<file path="src/rtl/window_fetch_pkg.sv">
// Shared constants and elaboration helpers for the K x K window fetcher.
package window_fetch_pkg;

    localparam int BORDER_CLAMP = 0;
    localparam int BORDER_ZERO  = 1;

    function automatic int clog2(input int value);
        int result;
        int span;
        result = 0;
        span   = 1;
        while (span < value) begin
            span   = span * 2;
            result = result + 1;
        end
        return result;
    endfunction

    function automatic int tap_count(input int k);
        return k * k;
    endfunction

endpackage

</file>
<file path="src/rtl/window_fetch_param_rd_lat_pipe.sv">
// Tracks each issued tap until its read data returns from memory.
module rd_lat_pipe
    import window_fetch_pkg::*;
#(
    parameter int DEPTH = 1,
    parameter int TW    = 4
) (
    input  logic          clk,
    input  logic          n_rst,
    input  logic          in_valid,
    input  logic [TW-1:0] in_tap,
    input  logic          in_zero,
    output logic          out_valid,
    output logic [TW-1:0] out_tap,
    output logic          out_zero
);

    logic          valid_q [DEPTH];
    logic          valid_d [DEPTH];
    logic [TW-1:0] tap_q   [DEPTH];
    logic [TW-1:0] tap_d   [DEPTH];
    logic          zero_q  [DEPTH];
    logic          zero_d  [DEPTH];

    genvar gi;
    generate
        for (gi = 0; gi < DEPTH; gi++) begin : g_stage
            always_comb begin
                if (gi == 0) begin
                    valid_d[gi] = in_valid;
                    tap_d[gi]   = in_tap;
                    zero_d[gi]  = in_zero;
                end else begin
                    valid_d[gi] = valid_q[gi-1];
                    tap_d[gi]   = tap_q[gi-1];
                    zero_d[gi]  = zero_q[gi-1];
                end
            end

            always_ff @(posedge clk or negedge n_rst) begin
                if (!n_rst) begin
                    valid_q[gi] <= 1'b0;
                    tap_q[gi]   <= '0;
                    zero_q[gi]  <= 1'b0;
                end else begin
                    valid_q[gi] <= valid_d[gi];
                    tap_q[gi]   <= tap_d[gi];
                    zero_q[gi]  <= zero_d[gi];
                end
            end
        end
    endgenerate

    assign out_valid = valid_q[DEPTH-1];
    assign out_tap   = tap_q[DEPTH-1];
    assign out_zero  = zero_q[DEPTH-1];

endmodule

</file>
<file path="src/rtl/window_fetch_param.sv">
// K x K neighbourhood fetcher: issues row-major reads around a centre pixel,
// resolves borders by clamping or zero padding, and presents the whole window.
module window_fetch_param
    import window_fetch_pkg::*;
#(
    parameter int IMG_W       = 64,
    parameter int IMG_H       = 64,
    parameter int K           = 3,
    parameter int DW          = 13,
    parameter int AW          = 12,
    parameter int RD_LAT      = 1,
    parameter int BORDER_MODE = 0
) (
    input  logic              clk,
    input  logic              n_rst,
    input  logic              start,
    input  logic [AW-1:0]     center,
    output logic              rd_en,
    output logic [AW-1:0]     address,
    input  logic [DW-1:0]     data,
    output logic              busy,
    output logic              valid,
    output logic              err,
    output logic [K*K*DW-1:0] window
);

    localparam int KK  = tap_count(K);
    localparam int R   = (K - 1) / 2;
    localparam int LW  = clog2(IMG_W);
    localparam int TW  = (clog2(KK) < 1) ? 1 : clog2(KK);
    localparam int CW  = (clog2(K) < 1) ? 1 : clog2(K);
    localparam int DCW = (clog2(RD_LAT) < 1) ? 1 : clog2(RD_LAT);
    localparam int SW  = AW + 2;

    localparam logic signed [SW-1:0] H_MAX = SW'(IMG_H - 1);
    localparam logic signed [SW-1:0] W_MAX = SW'(IMG_W - 1);
    localparam logic signed [SW-1:0] R_S   = SW'(R);
    localparam logic [AW:0]          NPIX  = (AW+1)'(IMG_W * IMG_H);

    localparam logic [1:0] S_IDLE  = 2'd0;
    localparam logic [1:0] S_ISSUE = 2'd1;
    localparam logic [1:0] S_DRAIN = 2'd2;
    localparam logic [1:0] S_DONE  = 2'd3;

    generate
        if ((IMG_W & (IMG_W - 1)) != 0) begin : g_bad_width
            $error("IMG_W must be a power of two");
        end
        if ((K % 2) == 0 || K < 1) begin : g_bad_k
            $error("K must be odd and at least 1");
        end
        if (RD_LAT < 1) begin : g_bad_lat
            $error("RD_LAT must be at least 1");
        end
        if (IMG_W * IMG_H > (1 << AW)) begin : g_bad_aw
            $error("image does not fit the address width");
        end
    endgenerate

    logic [1:0]          state_q, state_d;
    logic [AW-1:0]       row_q, row_d, col_q, col_d, addr_q, addr_d;
    logic [CW-1:0]       ky_q, ky_d, kx_q, kx_d;
    logic [TW-1:0]       tap_q, tap_d;
    logic [DCW-1:0]      drain_q, drain_d;
    logic                busy_q, busy_d, valid_q, valid_d, err_q, err_d, bad_q, bad_d;
    logic [DW-1:0]       working_q [KK];
    logic [DW-1:0]       working_d [KK];
    logic [KK*DW-1:0]    window_q, window_d;

    logic signed [SW-1:0] nr, nc, nr_c, nc_c;
    logic                 in_range, tap_zero, issue_rd;
    logic [AW-1:0]        addr_calc;
    logic                 pipe_valid, pipe_zero;
    logic [TW-1:0]        pipe_tap;

    always_comb begin
        nr = $signed(SW'(row_q)) + $signed(SW'(ky_q)) - R_S;
        nc = $signed(SW'(col_q)) + $signed(SW'(kx_q)) - R_S;
        nr_c = nr;
        if (nr[SW-1]) nr_c = '0;
        else if (nr > H_MAX) nr_c = H_MAX;
        nc_c = nc;
        if (nc[SW-1]) nc_c = '0;
        else if (nc > W_MAX) nc_c = W_MAX;
        in_range  = !nr[SW-1] && (nr <= H_MAX) && !nc[SW-1] && (nc <= W_MAX);
        addr_calc = (nr_c[AW-1:0] << LW) | nc_c[AW-1:0];
        tap_zero  = (BORDER_MODE == BORDER_ZERO) && !in_range;
        issue_rd  = (state_q == S_ISSUE) && !tap_zero;
    end

    // Skipped zero-pad taps leave the address bus at its last value.
    assign rd_en   = issue_rd;
    assign address = issue_rd ? addr_calc : addr_q;

    rd_lat_pipe #(
        .DEPTH (RD_LAT),
        .TW    (TW)
    ) u_pipe (
        .clk       (clk),
        .n_rst     (n_rst),
        .in_valid  (state_q == S_ISSUE),
        .in_tap    (tap_q),
        .in_zero   (tap_zero),
        .out_valid (pipe_valid),
        .out_tap   (pipe_tap),
        .out_zero  (pipe_zero)
    );

    always_comb begin
        state_d  = state_q;
        row_d    = row_q;
        col_d    = col_q;
        addr_d   = address;
        ky_d     = ky_q;
        kx_d     = kx_q;
        tap_d    = tap_q;
        drain_d  = drain_q;
        busy_d   = busy_q;
        valid_d  = 1'b0;
        err_d    = 1'b0;
        bad_d    = bad_q;
        window_d = window_q;
        for (int t = 0; t < KK; t++) working_d[t] = working_q[t];
        if (pipe_valid) working_d[pipe_tap] = pipe_zero ? '0 : data;

        case (state_q)
            S_IDLE: begin
                // The valid cycle itself never accepts a new request.
                if (start && !valid_q) begin
                    row_d  = center >> LW;
                    col_d  = center & AW'(IMG_W - 1);
                    ky_d   = '0;
                    kx_d   = '0;
                    tap_d  = '0;
                    busy_d = 1'b1;
                    if ({1'b0, center} >= NPIX) begin
                        bad_d   = 1'b1;
                        state_d = S_DONE;
                        for (int t = 0; t < KK; t++) working_d[t] = '0;
                    end else begin
                        bad_d   = 1'b0;
                        state_d = S_ISSUE;
                    end
                end
            end
            S_ISSUE: begin
                tap_d = tap_q + 1'b1;
                if (kx_q == CW'(K - 1)) begin
                    kx_d = '0;
                    ky_d = ky_q + 1'b1;
                end else begin
                    kx_d = kx_q + 1'b1;
                end
                if (kx_q == CW'(K - 1) && ky_q == CW'(K - 1)) begin
                    if (RD_LAT == 1) begin
                        state_d = S_DONE;
                    end else begin
                        state_d = S_DRAIN;
                        drain_d = DCW'(RD_LAT - 2);
                    end
                end
            end
            S_DRAIN: begin
                if (drain_q == '0) state_d = S_DONE;
                else drain_d = drain_q - 1'b1;
            end
            default: begin
                // The final tap is captured on this same edge, hence working_d.
                for (int t = 0; t < KK; t++) window_d[t*DW +: DW] = working_d[t];
                valid_d = 1'b1;
                err_d   = bad_q;
                busy_d  = 1'b0;
                state_d = S_IDLE;
            end
        endcase
    end

    always_ff @(posedge clk or negedge n_rst) begin
        if (!n_rst) begin
            state_q  <= S_IDLE;
            row_q    <= '0;
            col_q    <= '0;
            addr_q   <= '0;
            ky_q     <= '0;
            kx_q     <= '0;
            tap_q    <= '0;
            drain_q  <= '0;
            busy_q   <= 1'b0;
            valid_q  <= 1'b0;
            err_q    <= 1'b0;
            bad_q    <= 1'b0;
            window_q <= '0;
            for (int t = 0; t < KK; t++) working_q[t] <= '0;
        end else begin
            state_q  <= state_d;
            row_q    <= row_d;
            col_q    <= col_d;
            addr_q   <= addr_d;
            ky_q     <= ky_d;
            kx_q     <= kx_d;
            tap_q    <= tap_d;
            drain_q  <= drain_d;
            busy_q   <= busy_d;
            valid_q  <= valid_d;
            err_q    <= err_d;
            bad_q    <= bad_d;
            window_q <= window_d;
            for (int t = 0; t < KK; t++) working_q[t] <= working_d[t];
        end
    end

    assign busy   = busy_q;
    assign valid  = valid_q;
    assign err    = err_q;
    assign window = window_q;

endmodule

</file>
<file path="config.mk">
export PLATFORM = ihp-sg13g2
export DESIGN_NAME = window_fetch_param
export DESIGN_NICKNAME = d
export VERILOG_FILES = /design/src/rtl/window_fetch_pkg.sv /design/src/rtl/window_fetch_param_rd_lat_pipe.sv /design/src/rtl/window_fetch_param.sv
export SDC_FILE = /design/constraint.sdc
export NUM_CORES = 1
export LEC_CHECK = 0
export ABC_AREA = 1
export BUFFER_PORTS_ARGS = -buffer_cell sg13g2_buf_2
export CAP_MARGIN = 20
export CORE_MARGIN = 22
export CORE_UTILIZATION = 45
export CTS_CLUSTER_DIAMETER = 40
export CTS_CLUSTER_SIZE = 6
export DETAILED_ROUTE_END_ITERATION = 8
export PLACE_DENSITY_LB_ADDON = 0.3
export REMOVE_ABC_BUFFERS = 1
export SYNTH_ARGS = -nofsm -noshare
export SYNTH_HDL_FRONTEND = slang
export SYNTH_HIERARCHICAL = 1
export SYNTH_SLANG_ARGS = --single-unit
export TNS_END_PERCENT = 50
</file>
<file path="constraint.sdc">
create_clock -name clk -period 1.37 [get_ports clk]
set_input_delay 0.0685 -clock clk [delete_from_list [all_inputs] [get_ports clk]]
set_output_delay 0.0685 -clock clk [all_outputs]
set_load 0.03 [all_outputs]
</file>
# [Yosys cells after proc, flatten, opt, wreduce, memory -nomap -nowiden]
# Index checks and enable logic that the tools add are counted.
[totals] regBits=276 inputBits=28 output_inout_bits=133 word_cells=82
[classes] addsub=8 order_cmp=4 eq_ne=8 muxes=24 bitwise_logic=3 n_reduce_logical=13
[op_table] cell="$bwmux 117" n=1
[op_table] cell="$mux 117" n=1
[op_table] cell="$demux 13 s4" n=1
[op_table] cell="$mux 12" n=3
[op_table] cell="$gt 8x7->1 const B" n=2
[op_table] cell="$sub 7x1->8 const B" n=2
[op_table] cell="$add 6x2->7" n=2
[op_table] cell="$mux 13" n=1
[op_table] cell="$mux 2" n=6
[op_table] cell="$mux 6" n=2
[op_table] cell="$or 12x12->12" n=1
[op_table] cell="$pmux 2 s2" n=2
[op_table] cell="$pmux 4 s2" n=1
[op_table] cell="$eq 2x2->1 const B" n=3
[op_table] cell="$pmux 2 s3" n=1
[op_table] cell="$reduce_and 2->1" n=3
[op_table] cell="$reduce_and 3->1" n=2
[op_table] cell="$ge 5x5->1 const B" n=1
[op_table] cell="$lt 5x1->1 const B" n=1
[op_table] cell="$not 4->5" n=1
[op_table] cell="$add 2x1->2 const B" n=2
[op_table] cell="$add 4x1->4 const B" n=1
[op_table] cell="$mux 4" n=1
[op_table] cell="$ne 2x1->1 const B" n=2
[op_table] cell="other kinds (12)" n=17

# [Depth between registers and ports, before layout]
# Gate-level depths: netlist (run 1).
[depth] word_depth=7 depth_mapped=11 depth_no_buf=11

# [Hierarchy]
# The synthesis (run 1) kept the hierarchy.
[by_module_without_submodules] module="window_fetch_param" instances=1 cells_each=887 area_each_um2=19731.6 seq_area_each_um2=13227.0
[by_module_without_submodules] module="rd_lat_pipe" instances=1 cells_each=6 area_each_um2=293.9 seq_area_each_um2=293.9

# [Worst setup path before layout (run 1)]
# OpenSTA, ideal clock, no wires.
[synth_path] kind="register to register" start="register ky_q[0]" end="register addr_q[8]" setup_ns=0.219 t_arrival_ns=1.007 required_ns=1.151 setup_slack_ns=0.144 path_stages_with_launch=10 period_less_slack_ns=1.226 cell_sequence="dfrbpq_1 -> inv_2 -> nand2b_1 -> nor2b_2 -> nand2_2 -> nand2_2 -> nor2_1 -> nor2_2 -> o21ai_1 -> o21ai_1"
[synth_via] elab_chain_cells=7
[synth_rtl] element="from (decl)" line="window_fetch_param.sv:62" text="logic [CW-1:0] ky_q, ky_d, kx_q, kx_d;"
[synth_rtl] element="from (signal assigned)" line="window_fetch_param.sv:199" text="ky_q <= ky_d;"
[synth_rtl] element="$add 6x2->7 *" line="window_fetch_param.sv:77" text="nr = $signed(SW'(row_q)) + $signed(SW'(ky_q)) - R_S;"
[synth_rtl] element="$sub 7x1->8 *" line="window_fetch_param.sv:77"
[synth_rtl] element="$gt 8x7->1" line="window_fetch_param.sv:81" text="else if (nr > H_MAX) nr_c = H_MAX;"
[synth_rtl] element="$mux 6" line="window_fetch_param.sv:81"
[synth_rtl] element="$mux 6 *" line="window_fetch_param.sv:80" text="if (nr[SW-1]) nr_c = '0;"
[synth_rtl] element="$or 12x12->12 *" line="window_fetch_param.sv:86" text="addr_calc = (nr_c[AW-1:0] << LW) | nc_c[AW-1:0];"
[synth_rtl] element="$mux 12 *" line="window_fetch_param.sv:93" text="assign address = issue_rd ? addr_calc : addr_q;"
[synth_rtl] element="via address[8]" line="window_fetch_param.sv:19" text="output logic [AW-1:0] address,"
[synth_rtl] element="to (signal assigned)" line="window_fetch_param.sv:198" text="addr_q <= addr_d;"
[synth_rtl] element="to (decl)" line="window_fetch_param.sv:61" text="logic [AW-1:0] row_q, row_d, col_q, col_d, addr_q, addr_d;"
# The timed path passes the listed nets; every way through them passes the cells marked *.
# A chain may end at the register's enable or synchronous reset.

# [Worst setup path in the final report (run 1)]
[layout_path] start="register row_q[1]" end="output address[10]"
[layout_via] elab_chain_cells=7
[layout_rtl] element="from (decl)" line="window_fetch_param.sv:61"
[layout_rtl] element="from (signal assigned)" line="window_fetch_param.sv:196" text="row_q <= row_d;"
[layout_rtl] element="$add 6x2->7 *" line="window_fetch_param.sv:77"
[layout_rtl] element="$sub 7x1->8 *" line="window_fetch_param.sv:77"
[layout_rtl] element="$gt 8x7->1" line="window_fetch_param.sv:81"
[layout_rtl] element="$mux 6" line="window_fetch_param.sv:81"
[layout_rtl] element="$mux 6 *" line="window_fetch_param.sv:80"
[layout_rtl] element="$or 12x12->12 *" line="window_fetch_param.sv:86"
[layout_rtl] element="$mux 12 *" line="window_fetch_param.sv:93"
[layout_rtl] element="to (decl)" line="window_fetch_param.sv:19"
# Every way passes the cells marked *; elsewhere a longest branch is shown, timed or not.

==> flow_metrics.env, run 1 <==
export IMPL_grt_antenna_before_repair=0
export IMPL_worstMarginPinSlew_ns=0.2527
export IMPL_io_pin_count=161
export IMPL_fp_row_count=55
export IMPL_slew_limit_headroom_pct=89.92
export IMPL_cts_buffers_inserted=61
export IMPL_timing_critical_path_from_type="register"
export IMPL_synth_distinct_cells=29
export IMPL_cp_data_arrival_time_ns=1.49
export IMPL_via_count=7638
export IMPL_cts_root_buffer_cell="sg13g2_buf_8"
export IMPL_synth_to_final_area_change_pct=29.06
export IMPL_dominant_combinational_cell_family_by_area_after_synthesis="multiplexers"
export IMPL_global_route_usage_total_pct=7.861
export IMPL_cap_violations=0
export IMPL_dominantRegCellSynth="sg13g2_dfrbpq_1"
export IMPL_max_slew_violation_count=0
export IMPL_required_ns=1.30
export IMPL_detailedPlacementHpwl_um=28860
export IMPL_fill_cells=2133
export IMPL_criticalPathCategory="reg2out"
export IMPL_vdd_ir_drop_max_mv=24.88
export IMPL_rsz0062_at_grt="true"
export IMPL_path_clk_slew_ns=0.02
export IMPL_clock_tree_from_tritoncts="built"
export IMPL_synth_compound_gate_area_share_pct=7.248
export IMPL_cp_slowest_cell="sg13g2_dfrbpq_2"
export IMPL_setup_violations=12
export IMPL_drv_fanout=0
export IMPL_yosysSeqAreaShare_pct=67.52
export IMPL_port_buffer_count=159
export IMPL_clock_tree_buffer_depth=3
export IMPL_multi_input_comb_area_um2=5775
export IMPL_ys_top_cells_by_area="sg13g2_dfrbpq_1, sg13g2_mux2_1, sg13g2_o21ai_1, sg13g2_nand2_1, sg13g2_a21oi_1"
export IMPL_clock_tree_htree_level_count=3
export IMPL_outcome="finished with violations"
export IMPL_synth_xor_area_share_pct=0.7248
export IMPL_tapCellCount=0
export IMPL_total_leakage_power_uw=1.348
export IMPL_synth_simple_gate_area_share_pct=9.568
export IMPL_globalRoute_totalOverflow=0
export IMPL_nNetsFinal=1301
export IMPL_crit_buf_inv=3
export IMPL_initial_utilization_pct=45.71
export IMPL_crit_top_cell="sg13g2_nand2_1"
export IMPL_route_detailed_vias_per_inst=5.903
export IMPL_postSynthAreaPerCell_um2=22.43
export IMPL_min_delay_path_class="in2reg"
export IMPL_max_stage_delay_on_crit_path_ns=0.19
export IMPL_netlist_area_leader_share_pct=67.52
export IMPL_finalWirelength_um=38880
export IMPL_register_area_um2=13540
export IMPL_die_area_um2=65000
export IMPL_core_um2=43810
export IMPL_synth_mux_area_share_pct=11.05
export IMPL_drive_gt1_share_pct=25.27
export IMPL_max_freq_mhz=642.1
export IMPL_hold_violations=0
export IMPL_firstDrtPassIters=4
export IMPL_chipWidth_um=255.0
export IMPL_mappedNetlistArea_um2=20030
export IMPL_drt_iter0_markers=322
export IMPL_routabilityCongestion=0.5526
export IMPL_cell_accounting_for_the_most_synthesized_area="sg13g2_dfrbpq_1"
export IMPL_core_util_final_pct=58.99
export IMPL_dp_worst_setup_slack_ns=0.07924
export IMPL_cp_cell_sequence="nor2_2, xnor2_1, nand2_2, buf_1, inv_2, a22oi_1, nand2_1, nand2_1, o21ai_1, nand2_1, buf_4"
export IMPL_yosys_warnings=4
export IMPL_worst_path_max_fanout=3
export IMPL_layout_setup_ws_ns=-0.1873
export IMPL_die_h_um=255.0
export IMPL_grt_pass1_wl_um=59110
export IMPL_drt_antenna_violating_nets=0
export IMPL_ys_ff_latch=276
export IMPL_final_period_utilization_pct=113.7
export IMPL_pwr_density_cell_nw_per_um2=1380
export IMPL_power_total_uw=35660
export IMPL_clock_sinks=276
export IMPL_drt_wirelength_per_cell_um=30.05
export IMPL_post_route_skew_ns=0.007968
export IMPL_setup_reg_to_reg_worst_slack_ns=0.11
export IMPL_antennaDiodeCount=0
export IMPL_timing_critical_path_to_type="output pin"
export IMPL_clk_latency_ns=0.33
export IMPL_critical_path_top_delay_family="simple AND/OR/NAND/NOR gates"
export IMPL_grt_pass1_vias=8222
export IMPL_route_detailed_drc=0
export IMPL_syn_inst=893
export IMPL_maximum_number_of_pins_on_one_net_before_global_route_repair=9
export IMPL_violations_in_the_final_reports="negative setup slack"
export IMPL_period_minus_slack_ns=1.557
cell families (layout without fill, tap and decap cells):
| kind of cell | Yosys count | in the layout |
|---|---|---|
| compound gates | 159 | 159 |
| xor+xnor | 10 | 10 |
| buf+inv | 85 | 485 |
| flops | 276 | 276 |
| mux | 122 | 122 |
| other cells | 1 | 2 |
| simple gates | 240 | 240 |
cells in the mapped netlist, drive strengths merged, types with 7 or more instances:
master,instances
buf,46
dfrbpq,276
inv,39
nand3,14
mux2,122
o21ai,113
nor2,49
a21oi,43
nand2,157
nor3,7
sequential cells by signal, indices dropped and copies added, names as in the netlist, 4 cells and up:
| name | flops |
|---|---|
| tap_q | 4 |
| col_q | 6 |
| row_q | 6 |
| working_q | 117 |
| window | 117 |
| u_pipe/out_tap | 4 |
| addr_q | 12 |
cell type report:
| class | count | area share (%) |
|---|---|---|
| Sequential cell | 276 | 52.38 |
| Clock inverter | 14 | 0.3440 |
| Multi-Input combinational cell | 531 | 22.35 |
| Tie cell | 2 | 0.05616 |
| Timing Repair Buffer | 362 | 12.90 |
| Clock buffer | 70 | 11.11 |
| Inverter | 39 | 0.8705 |
where the power goes:
part | switching (µW) | internal [µW]
Clock | 2760 | 6670
Combinational | 5520 | 3820
Sequential | 1010 | 15900
layer usage:
| metal | GRT usage (%) | vias to the layer above | wire, µm |
|---|---|---|---|
| Metal1 | - | 4015 | - |
| Metal2 | 18.20 | 3538 | 19730 |
| Metal3 | 13.63 | 85 | 18640 |
| Metal4 | 0.04709 | 0 | 506 |
| Metal5 | 0 | - | 0 |
through the flow:
step                      TNS [ns]  hold WS (ns)  cells  instance area, µm²
after detailed placement         0        0.1985   1152               22150
after global placement           0        0.1988   1152               22150
after floorplan            -137.97        0.1655    848               19480
final                       -1.242       0.02083   1294               25840
after global routing        -2.764       0.01481   1294               25840
after CTS                  -0.5590      0.005370   1285               25720
worst reg2reg max path, stage by stage, from the launching register on:
cell	delay, ns
sg13g2_dfrbpq_1	0.18
sg13g2_nor2_1	0.16
sg13g2_nor2b_1	0.16
sg13g2_buf_1	0.17
sg13g2_buf_1	0.19
sg13g2_nor2_1	0.06
sg13g2_a21oi_1	0.10
sg13g2_mux2_1	0.11
worst paths after layout:
kind | startpoint | end | cells past startpoint
max in group asynchronous | n_rst | window[23]$_DFFE_PN0N_ | 4
hold reg to reg | tap_q[0]$_DFFE_PN0P_ | u_pipe/out_tap[0]$_DFF_PN0_ | 0
setup reg to reg | u_pipe/out_tap[2]$_DFF_PN0_ | window[21]$_DFFE_PN0N_ | 7
hold / removal | data[11] | working_q[102]$_DFF_PN0_ | 3
setup / recovery | row_q[1]$_DFFE_PN0P_ | address[10] | 11
min in group asynchronous | n_rst | working_q[46]$_DFF_PN0_ | 2
placed cells by master, fill, tap and decap left out, drive strengths merged:
| master | instances |
|---|---|
| nor2b | 5 |
| nand4 | 1 |
| a22oi | 1 |
| or2 | 1 |
| a21oi | 43 |
| nand2 | 157 |
| dlygate4sd3 | 21 |
| mux2 | 122 |
| nand2b | 3 |
| xor2 | 5 |
| nor2 | 49 |
| nand3b | 1 |
| buf | 411 |
| nor3 | 7 |
| and3 | 2 |
| a21o | 2 |
| o21ai | 113 |
| dfrbpq | 276 |
| inv | 53 |
| tielo | 2 |
| xnor2 | 5 |
| nand3 | 14 |
what timing repair did:
item / in CTS / in global routing
setup buffers: 28 / 9
setup endpoints to repair: 12 / 22
resized for setup: 19 / 12
hold buffers: 21 / 0
pin swaps: 12 / 8
endpoints found under the hold margin: 29 / 0
Power figures use the tool's default switching activity.
==> run 2, diff against run 1 <==
--- a/config.mk
+++ b/config.mk
@@ -6,13 +6,14 @@
 export NUM_CORES = 1
 export LEC_CHECK = 0
 export ABC_AREA = 1
-export BUFFER_PORTS_ARGS = -buffer_cell sg13g2_buf_2
 export CAP_MARGIN = 20
+export CORE_ASPECT_RATIO = 0.75
 export CORE_MARGIN = 22
 export CORE_UTILIZATION = 45
 export CTS_CLUSTER_DIAMETER = 40
 export CTS_CLUSTER_SIZE = 6
 export DETAILED_ROUTE_END_ITERATION = 8
+export DONT_BUFFER_PORTS = 1
 export PLACE_DENSITY_LB_ADDON = 0.3
 export REMOVE_ABC_BUFFERS = 1
 export SYNTH_ARGS = -nofsm -noshare
==> run 2 against run 1 <==
The flow finishes with violations (negative hold slack, negative setup slack). Largest power group unchanged. Total power shrank 4.4%. Sequential power grew 9%. Routed wire length shrank 5.6%. Clock-buffer cell count is 4 lower. Critical endpoint is now address[3].
==> flow_metrics.env, run 2 (same netlist as run 1, synthesis figures left out) <==
export IMPL_post_route_skew_ns=0.01688
export IMPL_max_slew_violation_count=0
export IMPL_drt_wirelength_per_cell_um=33.79
export IMPL_commonest_cells_after_routing_fill_and_taps_aside="sg13g2_dfrbpq_1, sg13g2_nand2_1, sg13g2_mux2_1"
export IMPL_routabilityCongestion=0.5034
export IMPL_initial_utilization_pct=45.35
export IMPL_firstDrtPassIters=4
export IMPL_grt_pass1_vias=7275
export IMPL_power_total_uw=34100
export IMPL_timing_critical_path_from_type="register"
export IMPL_die_area_um2=65190
export IMPL_drive_gt1_share_pct=14.18
export IMPL_hold_slack_ns=-0.1124
export IMPL_slew_limit_headroom_pct=86.36
export IMPL_clock_tree_from_tritoncts="built"
export IMPL_grt_pass1_wl_um=54500
export IMPL_criticalPathCategory="reg2out"
export IMPL_total_leakage_power_uw=1.469
export IMPL_core_um2=44160
export IMPL_cts_root_buffer_cell="sg13g2_buf_8"
export IMPL_min_delay_path_class="in2async"
export IMPL_tapCellCount=0
export IMPL_cp_data_arrival_time_ns=1.43
export IMPL_io_pin_count=161
export IMPL_clk_latency_ns=0.33
export IMPL_final_period_utilization_pct=109.1
export IMPL_via_count=6819
export IMPL_drv_fanout=0
export IMPL_fp_row_count=48
export IMPL_path_clk_slew_ns=0.02
export IMPL_core_util_final_pct=54.19
export IMPL_period_minus_slack_ns=1.495
export IMPL_nNetsFinal=1097
export IMPL_worst_path_max_fanout=4
export IMPL_route_detailed_vias_per_inst=6.279
export IMPL_cap_violations=0
export IMPL_cts_buffers_inserted=60
export IMPL_required_ns=1.30
export IMPL_maximum_number_of_pins_on_one_net_before_global_route_repair=258
export IMPL_setup_reg_to_reg_worst_slack_ns=-0.04
export IMPL_synth_to_final_area_change_pct=19.48
export IMPL_finalInstanceArea_um2=23930
export IMPL_layout_setup_ws_ns=-0.1248
export IMPL_place_area_um2=20260
export IMPL_commonest_non_fill_non_tap_cell_in_the_layout="sg13g2_dfrbpq_1"
export IMPL_dp_worst_setup_slack_ns=0.09333
export IMPL_chipWidth_um=287.6
export IMPL_setup_violations=12
export IMPL_hold_violations=87
export IMPL_grt_antenna_before_repair=0
export IMPL_antennaDiodeCount=0
export IMPL_detailedPlacementHpwl_um=25480
export IMPL_outcome="finished with violations"
export IMPL_pwr_density_cell_nw_per_um2=1425
export IMPL_global_route_usage_total_pct=7.347
export IMPL_die_h_um=226.7
export IMPL_timing_critical_path_to_type="output pin"
export IMPL_drt_antenna_violating_nets=0
export IMPL_clock_tree_htree_level_count=3
export IMPL_route_detailed_drc=0
export IMPL_vdd_ir_drop_max_mv=20.21
export IMPL_max_freq_mhz=669.0
export IMPL_port_buffer_count=0
export IMPL_clock_sinks=276
export IMPL_violations_in_the_final_reports="negative hold slack, negative setup slack"
export IMPL_clock_tree_buffer_depth=3
export IMPL_rsz0062_at_grt="true"
export IMPL_drt_iter0_markers=312
export IMPL_finalWirelength_um=36690
export IMPL_worstMarginPinSlew_ns=0.3420
export IMPL_globalRoute_totalOverflow=0
## run 2: changes by cell type in the layout (fill, tap and decap cells not counted), moves of 3 or more
cell | previous run | this run
sg13g2_nand2_2 | 25 | 22
sg13g2_buf_4 | 8 | 5
sg13g2_buf_2 | 180 | 26
sg13g2_nand2_1 | 132 | 135
sg13g2_dlygate4sd3_1 | 21 | 26
sg13g2_inv_4 | 0 | 4
sg13g2_buf_1 | 145 | 99
sg13g2_inv_2 | 14 | 8
sg13g2_buf_8 | 22 | 13
## run 2: final cells by class
cell class / instances / area [µm²]
Timing Repair Buffer: 159 / 1522
Fill cell: 2219 / 20230
Tie cell: 2 / 14.52
Clock buffer: 66 / 2776
Clock inverter: 13 / 96.16
Sequential cell: 276 / 13540
Multi-Input combinational cell: 531 / 5759
Inverter: 39 / 223.2
## run 2: final timing paths
kind | from | cells after the start | to
worst max-delay path | kx_q[1]$_DFFE_PN0P_ | 8 | address[3]
worst min-delay path | n_rst | 0 | addr_q[11]$_DFF_PN0_
worst max register to register | kx_q[1]$_DFFE_PN0P_ | 12 | addr_q[0]$_DFF_PN0_
worst min register to register | tap_q[0]$_DFFE_PN0P_ | 0 | u_pipe/out_tap[0]$_DFF_PN0_
max in group asynchronous | n_rst | 2 | busy$_DFFE_PN0P_
min in group clk | data[0] | 2 | working_q[13]$_DFF_PN0_
## run 2: timing repair
| item | 4_1_cts | 5_1_grt |
|---|---|---|
| hold endpoints to repair | 76 | 0 |
| gates resized for setup | 25 | 7 |
| hold buffers | 26 | 0 |
| setup buffers | 29 | 7 |
| endpoints found under the setup margin | 12 | 15 |
| pin swaps | 10 | 7 |
## run 2: layer usage
metal	GRT usage (%)	up-vias	wire [µm]
Metal5	0	-	0
Metal4	0.06658	0	398
Metal3	12.82	53	17420
Metal2	16.88	3174	18880
Metal1	-	3592	-
## run 2: power by group
group,total [µW],switching (µW),internal (µW)
clock,9220,2760,6470
sequential,18500,2560,15900
combinational,6420,3510,2910
total,34100,8830,25300
## run 2: through the flow
step           cells  TNS (ns)
2_1_floorplan    848   -137.97
4_1_cts         1077   -0.6864
6_report        1086   -0.6585
5_1_grt         1086    -2.320
3_5_place_dp     943         0
3_3_place_gp     943         0
## run 2: worst max-delay path, cell delays in order (launching register included)
cell             delay [ns]
sg13g2_dfrbpq_2        0.19
sg13g2_nor2_2          0.07
sg13g2_xnor2_1         0.17
sg13g2_nand3_1         0.17
sg13g2_buf_1           0.11
sg13g2_nand3_1         0.05
sg13g2_o21ai_1         0.07
sg13g2_o21ai_1         0.12
sg13g2_buf_2           0.15
